==> src/rtl/seq_detector_param_if.sv <==
// Signal bundle for seq_detector_param: serial stream, pattern programming, and match results.
// The design drives match, out and match_cnt; the front end drives everything else.
interface seq_detector_param_if #(
  parameter int MAX_LEN = 8,
  parameter int NUM_PAT = 2,
  parameter int CNT_W   = 8
);
  localparam int LEN_W = $clog2(MAX_LEN + 1);
  localparam int SEL_W = $clog2(NUM_PAT);

  logic               in_valid;
  logic               in;
  logic               overlap_en;
  logic               pat_we;
  logic [SEL_W-1:0]   pat_sel;
  logic [MAX_LEN-1:0] pat_data;
  logic [LEN_W-1:0]   pat_len;
  logic               cnt_clr;
  logic [NUM_PAT-1:0] match;
  logic               out;
  logic [CNT_W-1:0]   match_cnt;

  modport master (
    output in_valid, in, overlap_en, pat_we, pat_sel, pat_data, pat_len, cnt_clr,
    input  match, out, match_cnt
  );

  modport slave (
    input  in_valid, in, overlap_en, pat_we, pat_sel, pat_data, pat_len, cnt_clr,
    output match, out, match_cnt
  );
endinterface

==> src/rtl/seq_detector_param.sv <==
// Serial multi-pattern detector with runtime-programmable slots and overlap control.
// Define SEQ_DET_CNT_EN to build the saturating match counter; otherwise match_cnt reads 0.
module seq_detector_param #(
  parameter int MAX_LEN = 8,
  parameter int NUM_PAT = 2,
  parameter int CNT_W   = 8
) (
  input  logic                 clk,
  input  logic                 rstn,
  seq_detector_param_if.slave  bus
);
  localparam int               LEN_W    = $clog2(MAX_LEN + 1);
  localparam logic [LEN_W-1:0] FILL_MAX = LEN_W'(MAX_LEN);

  logic [MAX_LEN-1:0] hist;
  logic [MAX_LEN-1:0] hist_next;
  logic [MAX_LEN-1:0] pat_q  [NUM_PAT];
  logic [LEN_W-1:0]   len_q  [NUM_PAT];
  logic [LEN_W-1:0]   fill_q [NUM_PAT];
  logic [NUM_PAT-1:0] wr_slot;
  logic [NUM_PAT-1:0] hit_d;
  logic [NUM_PAT-1:0] match_q;
  logic               out_q;

  // Compares only the newest len bits of the history against the slot pattern.
  function automatic logic tail_equal(input logic [MAX_LEN-1:0] h,
                                      input logic [MAX_LEN-1:0] p,
                                      input logic [LEN_W-1:0]   len);
    logic eq;
    eq = 1'b1;
    for (int i = 0; i < MAX_LEN; i++) begin
      if (i < int'(len) && h[i] != p[i]) eq = 1'b0;
    end
    return eq;
  endfunction

  always_comb begin
    // NOTE: every always_comb output gets a default first so no path can infer a latch.
    hist_next = hist;
    wr_slot   = '0;
    hit_d     = '0;
    if (bus.in_valid) hist_next = {hist[MAX_LEN-2:0], bus.in};
    for (int p = 0; p < NUM_PAT; p++) begin
      wr_slot[p] = bus.pat_we && (int'(bus.pat_sel) == p);
      hit_d[p]   = bus.in_valid && !wr_slot[p]
                && (len_q[p] != '0) && (len_q[p] <= FILL_MAX)
                && (({1'b0, fill_q[p]} + (LEN_W+1)'(1)) >= {1'b0, len_q[p]})
                && tail_equal(hist_next, pat_q[p], len_q[p]);
    end
  end

  always_ff @(posedge clk or negedge rstn) begin
    if (!rstn) begin
      hist    <= '0;
      match_q <= '0;
      out_q   <= 1'b0;
      // NOTE: the pattern table is reset, unlike a plain storage array, because its
      // power-on contents define the legacy 1001/010 behaviour.
      for (int p = 0; p < NUM_PAT; p++) begin
        fill_q[p] <= '0;
        pat_q[p]  <= '0;
        len_q[p]  <= '0;
      end
      pat_q[0] <= MAX_LEN'(4'b1001);
      len_q[0] <= LEN_W'(4);
      pat_q[1] <= MAX_LEN'(3'b010);
      len_q[1] <= LEN_W'(3);
    end else begin
      // NOTE: non-blocking assignments make every register see pre-edge values,
      // independent of statement order.
      hist    <= hist_next;
      match_q <= hit_d;
      out_q   <= |hit_d;
      for (int p = 0; p < NUM_PAT; p++) begin
        if (wr_slot[p]) begin
          pat_q[p]  <= bus.pat_data;
          len_q[p]  <= bus.pat_len;
          fill_q[p] <= '0;
        end else if (bus.in_valid) begin
          if (hit_d[p] && !bus.overlap_en) begin
            fill_q[p] <= '0;
          end else if (fill_q[p] != FILL_MAX) begin
            fill_q[p] <= fill_q[p] + LEN_W'(1);
          end
        end
      end
    end
  end

  assign bus.match = match_q;
  assign bus.out   = out_q;

`ifdef SEQ_DET_CNT_EN
  logic [CNT_W-1:0] cnt_q;

  // Clear wins over a same-cycle increment; the count sticks at all-ones.
  always_ff @(posedge clk or negedge rstn) begin
    if (!rstn) begin
      cnt_q <= '0;
    end else if (bus.cnt_clr) begin
      cnt_q <= '0;
    end else if ((|hit_d) && (cnt_q != '1)) begin
      cnt_q <= cnt_q + CNT_W'(1);
    end
  end

  assign bus.match_cnt = cnt_q;
`else
  logic unused_cnt_clr;
  assign unused_cnt_clr = bus.cnt_clr;
  assign bus.match_cnt  = {CNT_W{1'b0}};
`endif

endmodule

==> src/flat_wrapper.sv <==
// flat-port wrapper written by rule: the top's interface ports become plain ports
module seq_detector_param_flat 
#(
  parameter int MAX_LEN = 8,
  parameter int NUM_PAT = 2,
  parameter int CNT_W   = 8
)
  (clk, rstn, bus_in_valid, bus_in, bus_overlap_en, bus_pat_we, bus_pat_sel, bus_pat_data, bus_pat_len, bus_cnt_clr, bus_match, bus_out, bus_match_cnt);
  seq_detector_param_if #(.MAX_LEN(MAX_LEN), .NUM_PAT(NUM_PAT), .CNT_W(CNT_W)) bus_i ();
  input  logic clk;
  input  logic rstn;
  input wire logic [$bits(bus_i.in_valid)-1:0] bus_in_valid;
  input wire logic [$bits(bus_i.in)-1:0] bus_in;
  input wire logic [$bits(bus_i.overlap_en)-1:0] bus_overlap_en;
  input wire logic [$bits(bus_i.pat_we)-1:0] bus_pat_we;
  input wire logic [$bits(bus_i.pat_sel)-1:0] bus_pat_sel;
  input wire logic [$bits(bus_i.pat_data)-1:0] bus_pat_data;
  input wire logic [$bits(bus_i.pat_len)-1:0] bus_pat_len;
  input wire logic [$bits(bus_i.cnt_clr)-1:0] bus_cnt_clr;
  output wire logic [$bits(bus_i.match)-1:0] bus_match;
  output wire logic [$bits(bus_i.out)-1:0] bus_out;
  output wire logic [$bits(bus_i.match_cnt)-1:0] bus_match_cnt;
  assign bus_i.in_valid = bus_in_valid;
  assign bus_i.in = bus_in;
  assign bus_i.overlap_en = bus_overlap_en;
  assign bus_i.pat_we = bus_pat_we;
  assign bus_i.pat_sel = bus_pat_sel;
  assign bus_i.pat_data = bus_pat_data;
  assign bus_i.pat_len = bus_pat_len;
  assign bus_i.cnt_clr = bus_cnt_clr;
  assign bus_match = bus_i.match;
  assign bus_out = bus_i.out;
  assign bus_match_cnt = bus_i.match_cnt;
  seq_detector_param #(.MAX_LEN(MAX_LEN), .NUM_PAT(NUM_PAT), .CNT_W(CNT_W)) u_core (.clk(clk), .rstn(rstn), .bus(bus_i));
endmodule
==> config.mk <==
export PLATFORM = ihp-sg13g2
export DESIGN_NAME = seq_detector_param_flat
export DESIGN_NICKNAME = d
export VERILOG_FILES = /design/src/rtl/seq_detector_param_if.sv /design/src/rtl/seq_detector_param.sv /design/src/flat_wrapper.sv
export SDC_FILE = /design/constraint.sdc
export NUM_CORES = 1
export LEC_CHECK = 0
export BUFFER_PORTS_ARGS = -buffer_cell sg13g2_buf_2
export CAP_MARGIN = 40
export CORE_ASPECT_RATIO = 0.5
export CORE_UTILIZATION = 50
export DETAILED_ROUTE_END_ITERATION = 8
export PLACE_DENSITY = 0.84
export SKIP_CTS_REPAIR_TIMING = 1
export SLEW_MARGIN = 10
export SYNTH_ARGS = -nofsm -noshare
export SYNTH_HDL_FRONTEND = slang
export SYNTH_SLANG_ARGS = --single-unit
==> constraint.sdc <==
create_clock -name clk -period 1.1 [get_ports clk]
set_input_delay 0.055 -clock clk [delete_from_list [all_inputs] [get_ports clk]]
set_output_delay 0.055 -clock clk [all_outputs]
set_load 0.03 [all_outputs]
== After elaboration in Yosys (flattened, before gate mapping) ==
Index checks and enable logic that the tools add are counted.
Cells by class
  add/sub/neg operators: 4
  order comparisons: 20
  eq/ne operators: 18
  multiplexer cells: 25
  bitwise logic cells: 1
  reduce and logical (&&, ||, !) cells: 42
Operators with widths (count)
  3-bit by 4-bit < comparator with 1-bit output, first input constant: 8
  4-bit two-way mux: 8
  1-bit logical AND: 30
  1-bit by 4-bit < comparator with 1-bit output, first input constant: 4
  2-bit by 4-bit < comparator with 1-bit output, first input constant: 4
  1-bit two-way mux: 16
  1-bit != test: 16
  4-bit by 1-bit adder with 5-bit output, second input constant: 2
  5-bit by 4-bit >= comparator with 1-bit output: 2
  4-bit by 1-bit adder with 4-bit output, second input constant: 2
  4-bit <= comparator, second input constant: 2
  8-bit two-way mux: 1
  4-bit != test, second input constant: 2
  4-bit nonzero test: 2
  3-bit nonzero test: 2
  2-bit AND reduction: 2
  2-bit nonzero test: 2
  1-bit zero test: 3
  2-bit OR reduction: 1
  1-bit NOT: 1
Word-level totals
  register bits: 43

== Logic depth before layout (Yosys ltp) ==
Gate-level depths: netlist (run 1).
  depth in word-level cells: 16
  depth in mapped cells: 8
  mapped depth without buffers: 6

== Worst setup path before layout (run 1) ==
Ideal clock, no wire load.
  path type: reg2reg
  start: register u_core.fill_q[1] (netlist bit)
  end: register u_core.fill_q[0] (netlist bit)
  library setup time: 123 ps
  data arrival time: 1052 ps
  required time: 977 ps
  setup slack: -76 ps
  stages on the path, launching flop included: 8
  period minus slack after synthesis: 1176 ps
  path through: dfrbpq_1 -> buf_1 -> and2_1 -> or4_1 -> and4_1 -> and4_1 -> and4_1 -> o21ai_1
On the way
  cells in the longest elaborated chain, start to end: 8
  elaborated cells on any way between the ends: 11
  classes of those cells: add/sub (1); order compare (1); eq/ne (1); mux (3); reduce/logical (5)
Ends and longest elaborated chain
  start, declared: RTL line seq_detector_param.sv:19  | logic [LEN_W-1:0] fill_q [NUM_PAT];
  start signal, assigned by index: RTL line seq_detector_param.sv:83  | fill_q[p] <= fill_q[p] + LEN_W'(1);
  4-bit by 1-bit adder with 5-bit output: RTL line seq_detector_param.sv:47  | && (({1'b0, fill_q[p]} + (LEN_W+1)'(1)) >= {1'b0, len_q[p]})
  5-bit by 4-bit >= comparator with 1-bit output: RTL line seq_detector_param.sv:47
  1-bit logical AND: RTL line seq_detector_param.sv:47
  1-bit logical AND: RTL line seq_detector_param.sv:48  | && tail_equal(hist_next, pat_q[p], len_q[p]);
  1-bit logical AND: RTL line seq_detector_param.sv:80  | if (hit_d[p] && !bus.overlap_en) begin
  4-bit two-way mux: RTL line seq_detector_param.sv:80
  4-bit two-way mux: RTL line seq_detector_param.sv:79  | end else if (bus.in_valid) begin
  4-bit two-way mux: RTL line seq_detector_param.sv:75  | if (wr_slot[p]) begin
Parallel ways exist; a longest one is shown, timed or not. The select of a mux whose other input is x is not followed.
A chain may end at the register's enable or synchronous reset.

== Final worst setup path (run 1) ==
  start: register u_core.hist[2]
  end: register u_core.fill_q[5] (netlist bit)
On the way
  elaborated cells on any way between the ends: 18
  classes of those cells: eq/ne (2); mux (10); reduce/logical (6)
RTL lines
  start, declared: RTL line seq_detector_param.sv:15  | logic [MAX_LEN-1:0] hist;
  start signal, assigned: RTL line seq_detector_param.sv:71  | hist <= hist_next;
  8-bit two-way mux (*): RTL line seq_detector_param.sv:42  | if (bus.in_valid) hist_next = {hist[MAX_LEN-2:0], bus.in};
  via u_core.hist_next[3]: RTL line seq_detector_param.sv:16  | logic [MAX_LEN-1:0] hist_next;
  1-bit != test (*): RTL line seq_detector_param.sv:32  | if (i < int'(len) && h[i] != p[i]) eq = 1'b0;
  1-bit logical AND (*): RTL line seq_detector_param.sv:32
  1-bit two-way mux (*) (5 in series): RTL line seq_detector_param.sv:32
  1-bit logical AND (*): RTL line seq_detector_param.sv:48
  via u_core.hit_d[0]: RTL line seq_detector_param.sv:21  | logic [NUM_PAT-1:0] hit_d;
  1-bit logical AND (*): RTL line seq_detector_param.sv:80
  4-bit two-way mux: RTL line seq_detector_param.sv:80
  4-bit two-way mux: RTL line seq_detector_param.sv:79
  4-bit two-way mux: RTL line seq_detector_param.sv:75
The timed path passes the listed nets; every way through them passes the cells marked *. The select of a mux whose other input is x is not followed.

==> impl_metrics.csv, run 1 <==
group,metric,value,unit
synth,avgSynthCellArea,18.5,µm²
layout,final_nets,331,
route,routedWlPerCell,26.3,µm
hold_path,min_path_type,"in -> reg",
global_route,grt_pass1_wl,12800,µm
placement,io_buffers,21,
layout,area_delta_synth_final,18.7,%
clock_network,clkTransAtPathRegs,0.05,ns
critical_path,path_class,"reg -> reg",
route,num_vias,1965,
clock_network,cts_sinks,43,
synth,synth_comb_area_leader,"simple AND/OR/NAND/NOR gates",
critical_path,crit_top_cell,"a221oi_1",
critical_path,crit_required,1.18,ns
synth,yosys_warnings,1,
pwr,power.density,806,nW/µm²
floorplanning,die_h,99.6,µm
timing,drv_fanout,0,
synth,synth_top_area_cell,"dfrbpq_1",
critical_path,cp_num_cells,7,
placement,hpwl,6230,µm
hold_path,hold_depth,2,
critical_path,critical_path_arrival,1.31,ns
critical_path,slowest_delay,0.19,ns
pwr,p_sw,898,µW
clock_network,cts_max_level,3,
pwr,power.static_leakage,0.207,µW
timing,worst_pin_slew,0.241,ns
synth,netlist.area_leader.share,50.5,%
synth,synth-compound-area-share,9.40,%
layout,layout-drive-gt1-share,16.2,%
critical_path,path_cells,"mux2_2 -> xnor2_1 -> o21ai_1 -> a221oi_1 -> nor4_2 -> buf_2 -> a221oi_1",
run_status,violations,"negative setup slack",
synth,synth_area,4170,µm²
critical_path,rrSetupSlack,-0.14,ns
synth,synth_cells,225,
synth,synth_area_leaders,"dfrbpq_1, mux2_1, o21ai_1",
synth,synth_seq_area_share,50.5,%
timing,timing.final.crit_share,112,%
critical_path,critPathTopFamily,"compound AO/OA/AOI/OAI gates",
pwr,clockPowerShare,16.9,%
layout,multiInputGateArea,1820,µm²
route,wl,8260,µm
synth,post_synth_and_or_nand_nor_area_fraction,16.1,%
clock_network,root_buffer,"buf_4",
route,drtIter0Drc,132,
layout,stdcell_count,314,
timing,setup-violations-final,11,
synth,synth_xor_area_share,6.27,%
pwr,pwr-share-seq,62.6,%
layout,seq_area,2120,µm²
floorplanning,core_area,7780,µm²
pwr,pwr-share-comb,20.5,%
critical_path,crit_buf_inv,1,
layout,layout_common_cells,"buf_1, dfrbpq_1, buf_2",
pwr,cellInternalPower,3090,µW
pwr,peakVddDrop,9.18,mV
global_route,grt_max_degree,9,
route,ant_nets,0,
pwr,total_power,3990,µW
layout,fill_cells,384,
placement,dp_cells,290,
layout,layout_commonest_cell,"buf_1",
global_route,grt_use_total,7.08,%
placement,globalplace.congestion,0.516,
run_status,status,"complete, but fails checks",
clock_network,cts.path.max_buffers,2,
route,drc,0,
synth,muxShareOfSynthArea,11.4,%
critical_path,r2r_cells,7,
route,vias_per_cell,6.26,
timing,max-slew-margin-rel,90.4,%
clock_network,cts_tree,"built",
route,first_pass_iters,5,
floorplanning,num_rows,16,
clock_network,cts-buffers-inserted,9,
timing,setup_slack,-0.136,ns
critical_path,startpoint_type,"flop",
critical_path,cp_slowest_cell,"dfrbpq_1",
global_route,grt_overflow_total,0,
critical_path,path_max_fanout,6,
critical_path,end_kind,"flop",
clock_network,insertion_delay,0.23,ns
timing,final.setup.tns,-1.05,ns
floorplanning,die_w,164,µm
floorplanning,nWellTaps,0,
global_route,grt_pass1_vias,1989,
layout,diodes,0,
timing,fmax,0.809,GHz
timing,rsz0062_at_grt,"true",
global_route,antenna_found_initial,0,
timing,slew_violations,0,
floorplanning,initial_core_util,53.6,%
timing,finalClockSkew,0.00758,ns
job,drv_cap,0,
pwr,netSwitchingFraction,22.5,%
timing,period_needed,1.24,ns
synth,ys_ff_latch,43,
floorplanning,dieArea,16300,µm²
timing,hold_violations,0,
floorplanning,pin_count,31,
synth,synth_cell_type_count,30,
-- through the flow --
step                      area [µm²]  utilization, %  setup WS [ns]  hold slack (ns)
final                           4950            63.6         -0.136           0.0285
after floorplan                 4240               -        0.00328            0.136
after CTS                       4770            61.4         -0.190          -0.0338
after detailed placement        4620            59.3         -0.177            0.209
after global routing            4950            63.6         -0.298        -0.000320
after global placement          4620            59.3         -0.136            0.205
-- routing by layer --
metal	wire, µm	vias to the layer above	GRT usage [%]	share of wire (%)
Metal5	17	-	0	0.21
Metal4	460	3	0.235	5.6
Metal3	3590	94	11.4	43
Metal2	4190	881	17.5	51
Metal1	-	987	-	-
-- power groups by stage --
| stage | logic [µW] | registers [µW] | clock network [µW] |
|---|---|---|---|
| finish | 818 | 2500 | 676 |
| global route | 904 | 2510 | 753 |
| CTS | 763 | 2490 | 682 |
| detailed placement | 755 | 2510 | 0 |
| global placement | 715 | 2510 | 0 |
| floorplan | 516 | 2490 | 0 |
-- worst paths after layout --
path,to,from
setup / recovery,u_core.fill_q[5]$_DFFE_PN0P_,u_core.hist[2]$_DFF_PN0_
hold / removal,u_core.pat_q[14]$_DFFE_PN0P_,bus_pat_data[6]
setup reg to reg,u_core.fill_q[5]$_DFFE_PN0P_,u_core.hist[2]$_DFF_PN0_
hold reg to reg,u_core.pat_q[1]$_DFFE_PN1P_,u_core.pat_q[1]$_DFFE_PN1P_
max in group asynchronous,u_core.fill_q[4]$_DFFE_PN0P_,rstn
min in group asynchronous,u_core.fill_q[3]$_DFFE_PN0P_,rstn
-- sequential cells by signal (all words and copies together) (netlist names) --
| signal | flops |
|---|---|
| u_core.bus.out | 1 |
| u_core.bus.match | 2 |
| u_core.len_q | 8 |
| u_core.pat_q | 16 |
| u_core.hist | 8 |
| u_core.fill_q | 8 |
-- logic make-up after synthesis --
| logic type | after synthesis |
|---|---|
| and+or+nand+nor | 69 |
| DFF | 43 |
| AOI/OAI and AO/OA | 40 |
| buffers and inverters | 28 |
| muxes | 26 |
| xor gates and xnor gates | 18 |
| other | 1 |
-- layout make-up --
type / count / share of cell area [%]
flip-flops and latches: 43 / 42.7
multi-input cells: 153 / 36.7
repair buffers: 84 / 14.8
clock buffers: 9 / 2.64
inverters: 12 / 1.32
tie cells: 8 / 1.17
clock inverters: 5 / 0.550
-- cell usage after synthesis --
cell and n:
nand4_1 6, and3_1 3, a21oi_1 10, a21o_1 1
nor3_1 4, nand2b_1 3, inv_1 12, nand2_1 13
a221oi_1 4, a22oi_1 2, mux2_1 24, nand3b_1 2
or4_1 1, nand3_1 10, and4_1 4, nor2b_1 1
xnor2_1 9, dfrbpq_1 43, buf_16 2, or2_1 5
buf_1 14, tielo 1, or3_1 2, and2_1 5
o21ai_1 23, nor2_1 7, nor4_1 2, nor4_2 1
xor2_1 9, mux2_2 2
Power figures use the tool's default switching activity.
==> inputs of run 2 (changes only) <==
--- a/config.mk
+++ b/config.mk
@@ -11,6 +11,7 @@
 export CORE_UTILIZATION = 50
 export DETAILED_ROUTE_END_ITERATION = 8
 export PLACE_DENSITY = 0.84
+export RECOVER_POWER = 50
 export SKIP_CTS_REPAIR_TIMING = 1
 export SLEW_MARGIN = 10
 export SYNTH_ARGS = -nofsm -noshare
==> run 2 against run 1 <==
  * Register-to-register slack about the same
  * Critical path type unchanged
  * Maximum frequency hardly changed
  * Final cell count stayed put
  * Hold slack hardly changed
  * The flow still finishes with violations (negative setup slack)
  * Core utilization hardly changed
  * Clock power about the same
  * Clock-buffer cell count unchanged
  * Via count barely moved
  * Global-route usage is the same
  * Largest power group unchanged
  * Highest routed layer unchanged
  * Combinational power about the same
==> impl_metrics.csv, run 2 (synthesis results as in run 1) <==
group,metric,value,unit
route,drc,0,
timing,timing.final.crit_share,112,%
placement,io_buffers,21,
timing,max-slew-margin-rel,90.3,%
route,vias_per_cell,6.25,
hold_path,min_path_type,"in -> reg",
critical_path,critical_path_arrival,1.34,ns
hold_path,hold_depth,2,
pwr,power.density,806,nW/µm²
timing,slew_violations,0,
critical_path,startpoint_type,"flop",
clock_network,cts-buffers-inserted,9,
run_status,status,"complete, but fails checks",
critical_path,r2r_end,"u_core.fill_q[0]$_DFFE_PN0P_",
critical_path,path_class,"reg -> reg",
timing,rsz0062_at_grt,"true",
floorplanning,die_h,99.6,µm
clock_network,cts_max_level,3,
timing,drv_fanout,0,
layout,area_delta_synth_final,18.7,%
placement,hpwl,6230,µm
route,num_vias,1964,
clock_network,cts_tree,"built",
global_route,grt_pass1_wl,12800,µm
critical_path,crit_required,1.21,ns
layout,fill_cells,385,
clock_network,cts.path.max_buffers,2,
layout,stdcell_count,314,
clock_network,root_buffer,"buf_4",
floorplanning,dieArea,16300,µm²
run_status,violations,"negative setup slack",
placement,dp_cells,290,
route,wl_metal3,3560,µm
critical_path,path_cells,"mux2_1 -> xor2_1 -> o21ai_1 -> and4_1 -> and4_2 -> o21ai_1",
layout,final_nets,331,
timing,finalClockSkew,0.00747,ns
route,wl,8250,µm
floorplanning,pin_count,31,
timing,worst_pin_slew,0.242,ns
global_route,grt_use_total,7.08,%
critical_path,rr_startpoint,"u_core.hist[6]$_DFF_PN0_",
critical_path,crit_top_cell,"o21ai_1",
critical_path,cp_slowest_cell,"and4_2",
route,drtIter0Drc,131,
job,drv_cap,0,
route,ant_nets,0,
route,routedWlPerCell,26.3,µm
clock_network,clkTransAtPathRegs,0.05,ns
timing,fmax,0.809,GHz
timing,hold_ws,0.0289,ns
global_route,grt_max_degree,9,
pwr,power.static_leakage,0.207,µW
clock_network,insertion_delay,0.23,ns
timing,setup_slack,-0.136,ns
floorplanning,nWellTaps,0,
layout,largest_reg_flops,16,
placement,globalplace.congestion,0.516,
hold_path,hp-start,"bus_pat_data[6]",
critical_path,slowest_delay,0.24,ns
global_route,grt_overflow_total,0,
placement,dp_slack,-0.177,ns
floorplanning,die_w,164,µm
timing,final.setup.tns,-1.05,ns
route,wl_metal2,4220,µm
hold_path,min_to,"u_core.pat_q[14]$_DFFE_PN0P_",
critical_path,r2r_cells,6,
clock_network,cts_sinks,43,
critical_path,rrSetupSlack,-0.14,ns
critical_path,end_kind,"flop",
floorplanning,initial_core_util,53.6,%
timing,setup-violations-final,11,
route,wl_metal4,431,µm
timing,period_needed,1.24,ns
layout,layout_common_cells,"buf_1, dfrbpq_1, buf_2",
route,first_pass_iters,5,
global_route,antenna_found_initial,0,
global_route,grt_pass1_vias,1989,
layout,layout_commonest_cell,"buf_1",
layout,diodes,0,
floorplanning,core_area,7780,µm²
pwr,peakVddDrop,9.16,mV
layout,top_register,"u_core.pat_q",
critical_path,path_max_fanout,4,
timing,hold_violations,0,
floorplanning,num_rows,16,
layout,layout-drive-gt1-share,15.9,%
## run 2: cell count changes in the layout (fill, tap and decap cells not counted)
cell | previous run | this run
buf_1 | 47 | 48
buf_2 | 29 | 28
## run 2: per-layer routing
| layer | global-route usage (%) | vias to the layer above | part of all wire, % |
|---|---|---|---|
| Metal1 | - | 987 | - |
| Metal2 | 17.5 | 883 | 51 |
| Metal3 | 11.4 | 90 | 43 |
| Metal4 | 0.235 | 4 | 5.2 |
| Metal5 | 0 | - | 0.50 |
## run 2: worst max path at each step
stage	from	endpoint
floorplan	u_core.hist[3]$_DFF_PN0_	u_core.fill_q[5]$_DFFE_PN0P_
global placement	bus_in_valid	u_core.fill_q[0]$_DFFE_PN0P_
detailed placement	bus_in_valid	u_core.fill_q[0]$_DFFE_PN0P_
CTS	u_core.fill_q[5]$_DFFE_PN0P_	u_core.fill_q[5]$_DFFE_PN0P_
global route	u_core.hist[3]$_DFF_PN0_	u_core.fill_q[5]$_DFFE_PN0P_
finish	u_core.hist[6]$_DFF_PN0_	u_core.fill_q[0]$_DFFE_PN0P_
## run 2: through the flow
step / utilization, % / area, µm² / power [µW]
2_1_floorplan: - / 4240 / 3010
3_3_place_gp: 59.3 / 4620 / 3220
3_5_place_dp: 59.3 / 4620 / 3270
4_1_cts: 61.4 / 4770 / 3930
5_1_grt: 63.6 / 4950 / 4170
6_report: 63.6 / 4950 / 3990
## run 2: cell type report
cell class	instances	area, µm²	share of cell area (%)
Clock buffer	9	131	2.64
Clock inverter	5	27.2	0.550
Inverter	12	65.3	1.32
Multi-Input combinational cell	153	1820	36.7
Sequential cell	43	2120	42.8
Tie cell	8	58.1	1.17
Timing Repair Buffer	84	733	14.8
## run 2: worst max-delay path, delay by kind of cell (launching register included)
kind / cells / cell delay [ns]
xor gates and xnor gates: 1 / 0.13
AOI/OAI and AO/OA: 2 / 0.20
and+or+nand+nor: 2 / 0.44
DFF: 1 / 0.19
muxes: 1 / 0.16
## run 2: where the power goes
part / total, µW / switching, µW / internal (µW)
logic: 817 / 428 / 389
clock network: 675 / 360 / 314
registers: 2500 / 108 / 2390
total: 3990 / 896 / 3090
==> inputs of run 3 (changes only) <==
--- a/config.mk
+++ b/config.mk
@@ -5,12 +5,13 @@
 export SDC_FILE = /design/constraint.sdc
 export NUM_CORES = 1
 export LEC_CHECK = 0
+export ABC_AREA = 1
 export BUFFER_PORTS_ARGS = -buffer_cell sg13g2_buf_2
 export CAP_MARGIN = 40
 export CORE_ASPECT_RATIO = 0.5
 export CORE_UTILIZATION = 50
 export DETAILED_ROUTE_END_ITERATION = 8
-export PLACE_DENSITY = 0.84
+export PLACE_DENSITY = 0.83
 export RECOVER_POWER = 50
 export SKIP_CTS_REPAIR_TIMING = 1
 export SLEW_MARGIN = 10
==> run 3 against run 2 <==
  * The flow still finishes with violations (negative setup slack)
  * Final cell count grew 45%
  * Flip-flop and latch count unchanged
  * Synthesized cell count increased by 48%
  * Critical path type unchanged
  * Clock-buffer cell count up 2
  * Highest routed layer is now Metal4
  * Via count up 29%
==> impl_metrics.csv, run 3 <==
group,metric,value,unit
run_status,status,"complete, but fails checks",
run_status,violations,"negative setup slack",
global_route,grt_pass1_wl,14400,µm
timing,rsz0062_at_grt,"true",
placement,globalplace.congestion,0.503,
critical_path,path_class,"reg -> reg",
pwr,p_sw,1170,µW
floorplanning,die_h,102,µm
synth,synth_area,4510,µm²
critical_path,r2r_end,"u_core.fill_q[4]$_DFFE_PN0P_",
synth,ys.flop_type,"dfrbpq_1",
timing,slew_violations,0,
floorplanning,initial_core_util,52.4,%
placement,dp_cells,421,
synth,synth_area_leaders,"dfrbpq_1, nand2_1, nor2_1",
timing,worst_pin_slew,0.226,ns
placement,dp_slack,-0.198,ns
layout,multiInputGateArea,2220,µm²
synth,netlist.area_leader.share,46.7,%
global_route,grt_pass1_vias,2408,
placement,hpwl,6970,µm
clock_network,cts_tree,"built",
route,routedWlPerCell,21.2,µm
layout,stdcell_count,455,
floorplanning,nWellTaps,0,
route,vias_per_cell,5.58,
timing,hold_ws,0.0197,ns
layout,fill_cells,401,
timing,setup_slack,-0.228,ns
pwr,pwr-share-seq,57.2,%
synth,avgSynthCellArea,13.6,µm²
hold_path,hp-start,"bus_pat_len[3]",
layout,seq_area,2130,µm²
clock_network,insertion_delay,0.24,ns
synth,synth_cells,332,
layout,largest_reg_flops,16,
timing,hold_violations,0,
synth,synth_top_area_cell,"dfrbpq_1",
floorplanning,num_rows,17,
synth,yosys_warnings,1,
timing,finalClockSkew,0.00731,ns
clock_network,cts_sinks,43,
critical_path,r2r_cells,13,
layout,area_delta_synth_final,27.5,%
layout,final_area,5750,µm²
timing,drv_fanout,0,
critical_path,rr_startpoint,"u_core.hist[0]$_DFF_PN0_",
pwr,netSwitchingFraction,26.0,%
critical_path,crit_required,1.22,ns
layout,top_register,"u_core.pat_q",
clock_network,cts_max_level,3,
clock_network,root_buffer,"buf_4",
pwr,clockPowerShare,15.9,%
floorplanning,dieArea,17300,µm²
placement,dpl-instance-area,5210,µm²
critical_path,rrSetupSlack,-0.23,ns
synth,synth_seq_area_share,46.7,%
layout,fin_util,66.8,%
route,ant_nets,0,
global_route,grt_overflow_total,0,
layout,diodes,0,
placement,io_buffers,21,
critical_path,path_max_fanout,6,
route,drc,0,
pwr,peakVddDrop,14.3,mV
route,num_vias,2538,
hold_path,hold_depth,3,
pwr,power.static_leakage,0.220,µW
clock_network,cts.path.max_buffers,2,
route,first_pass_iters,4,
critical_path,critical_path_arrival,1.45,ns
critical_path,end_kind,"flop",
route,wl,9640,µm
pwr,pwr-share-comb,26.9,%
timing,timing.final.crit_share,121,%
floorplanning,pin_count,31,
synth,ys_ff_latch,43,
global_route,antenna_found_initial,0,
timing,setup-violations-final,9,
layout,layout_common_cells,"buf_1, nand2_1, nand2_2",
synth,synth_cell_type_count,25,
pwr,power.density,782,nW/µm²
clock_network,cts-buffers-inserted,9,
pwr,cellInternalPower,3330,µW
timing,period_needed,1.33,ns
hold_path,min_path_type,"in -> reg",
layout,layout_commonest_cell,"buf_1",
hold_path,min_to,"u_core.len_q[7]$_DFFE_PN0P_",
route,drtIter0Drc,238,
clock_network,clkTransAtPathRegs,0.05,ns
floorplanning,die_w,169,µm
layout,final_nets,470,
floorplanning,core_area,8610,µm²
critical_path,startpoint_type,"flop",
synth,yosys.cell_count.top_type,"nand2_1",
global_route,grt_max_degree,9,
job,drv_cap,0,
global_route,grt_use_total,7.24,%
synth,synth_common_cells,"nand2_1, dfrbpq_1, nor2_1",
layout,layout-drive-gt1-share,25.3,%
timing,max-slew-margin-rel,91.0,%
timing,fmax,0.753,GHz
==> run 3: changes by cell type in the layout (fill, tap and decap cells not counted), moves of 6 or more <==
cell,delta
nand2_1,+55
mux2_1,-22
xor2_1,-8
nand3_1,+17
inv_1,+11
buf_1,+32
nor2_1,+22
dfrbpq_1,-10
nand4_1,-6
dfrbpq_2,+10
nand2_2,+44
nor2_2,+8
==> run 3: routing by layer <==
metal | wire, µm | GRT usage, %
Metal2 | 5090 | 18.2
Metal3 | 3930 | 11.3
Metal4 | 627 | 0.184
Metal5 | 0 | 0
==> run 3: worst max path at each step <==
stage / start / depth (start not counted) / endpoint / slack (ns)
after floorplan: u_core.fill_q[4]$_DFFE_PN0P_ / 12 / u_core.fill_q[6]$_DFFE_PN0P_ / -0.02
after detailed placement: bus_in_valid / 14 / u_core.fill_q[1]$_DFFE_PN0P_ / -0.20
final: u_core.hist[0]$_DFF_PN0_ / 13 / u_core.fill_q[4]$_DFFE_PN0P_ / -0.23
after global placement: u_core.len_q[1]$_DFFE_PN1P_ / 11 / u_core.fill_q[1]$_DFFE_PN0P_ / -0.17
after CTS: u_core.len_q[1]$_DFFE_PN1P_ / 11 / u_core.fill_q[1]$_DFFE_PN0P_ / -0.21
after global routing: u_core.hist[5]$_DFF_PN0_ / 13 / u_core.fill_q[2]$_DFFE_PN0P_ / -0.33
==> run 3: final cells by class <==
type	count	share of cell area, %
Clock buffer	11	2.52
Clock inverter	5	0.473
Inverter	30	3.25
Multi-Input combinational cell	244	38.6
Sequential cell	43	37.1
Tie cell	8	1.01
Timing Repair Buffer	114	17.0
==> run 3: power groups by stage <==
stage | sequential, µW | combinational [µW] | clock (µW)
6_report | 2570 | 1210 | 717
2_1_floorplan | 2560 | 663 | 0
4_1_cts | 2550 | 1060 | 719
5_1_grt | 2590 | 1350 | 785
3_5_place_dp | 2570 | 1060 | 0
3_3_place_gp | 2560 | 1000 | 0
==> run 3: logic make-up (layout without fill, tap and decap cells) <==
group / count (synthesis) / count (layout) / share of synthesized area (%)
buffers and inverters: 44 / 160 / 6.84
DFF: 43 / 43 / 46.7
other: 1 / 8 / 0.161
xor gates and xnor gates: 8 / 8 / 2.57
AOI/OAI and AO/OA: 36 / 36 / 7.40
muxes: 1 / 1 / 0.402
and+or+nand+nor: 199 / 199 / 35.9
==> run 3: metrics by stage <==
step           power, µW  setup TNS, ns
3_3_place_gp        3570          -1.01
4_1_cts             4330          -1.46
2_1_floorplan       3220        -0.0868
3_5_place_dp        3620          -1.31
5_1_grt             4720          -2.56
6_report            4500          -1.70
==> run 3: critical path: stages (launching register included) <==
cell	delay [ns]
dfrbpq_2	0.21
nand2_2	0.06
nand2_2	0.08
nand2_1	0.05
a21oi_1	0.08
nor2_1	0.08
nand3_1	0.13
nor2b_2	0.08
nand3_1	0.13
nand2_1	0.07
nand2_2	0.10
nand2_2	0.07
nand2_1	0.06
nand2_1	0.03
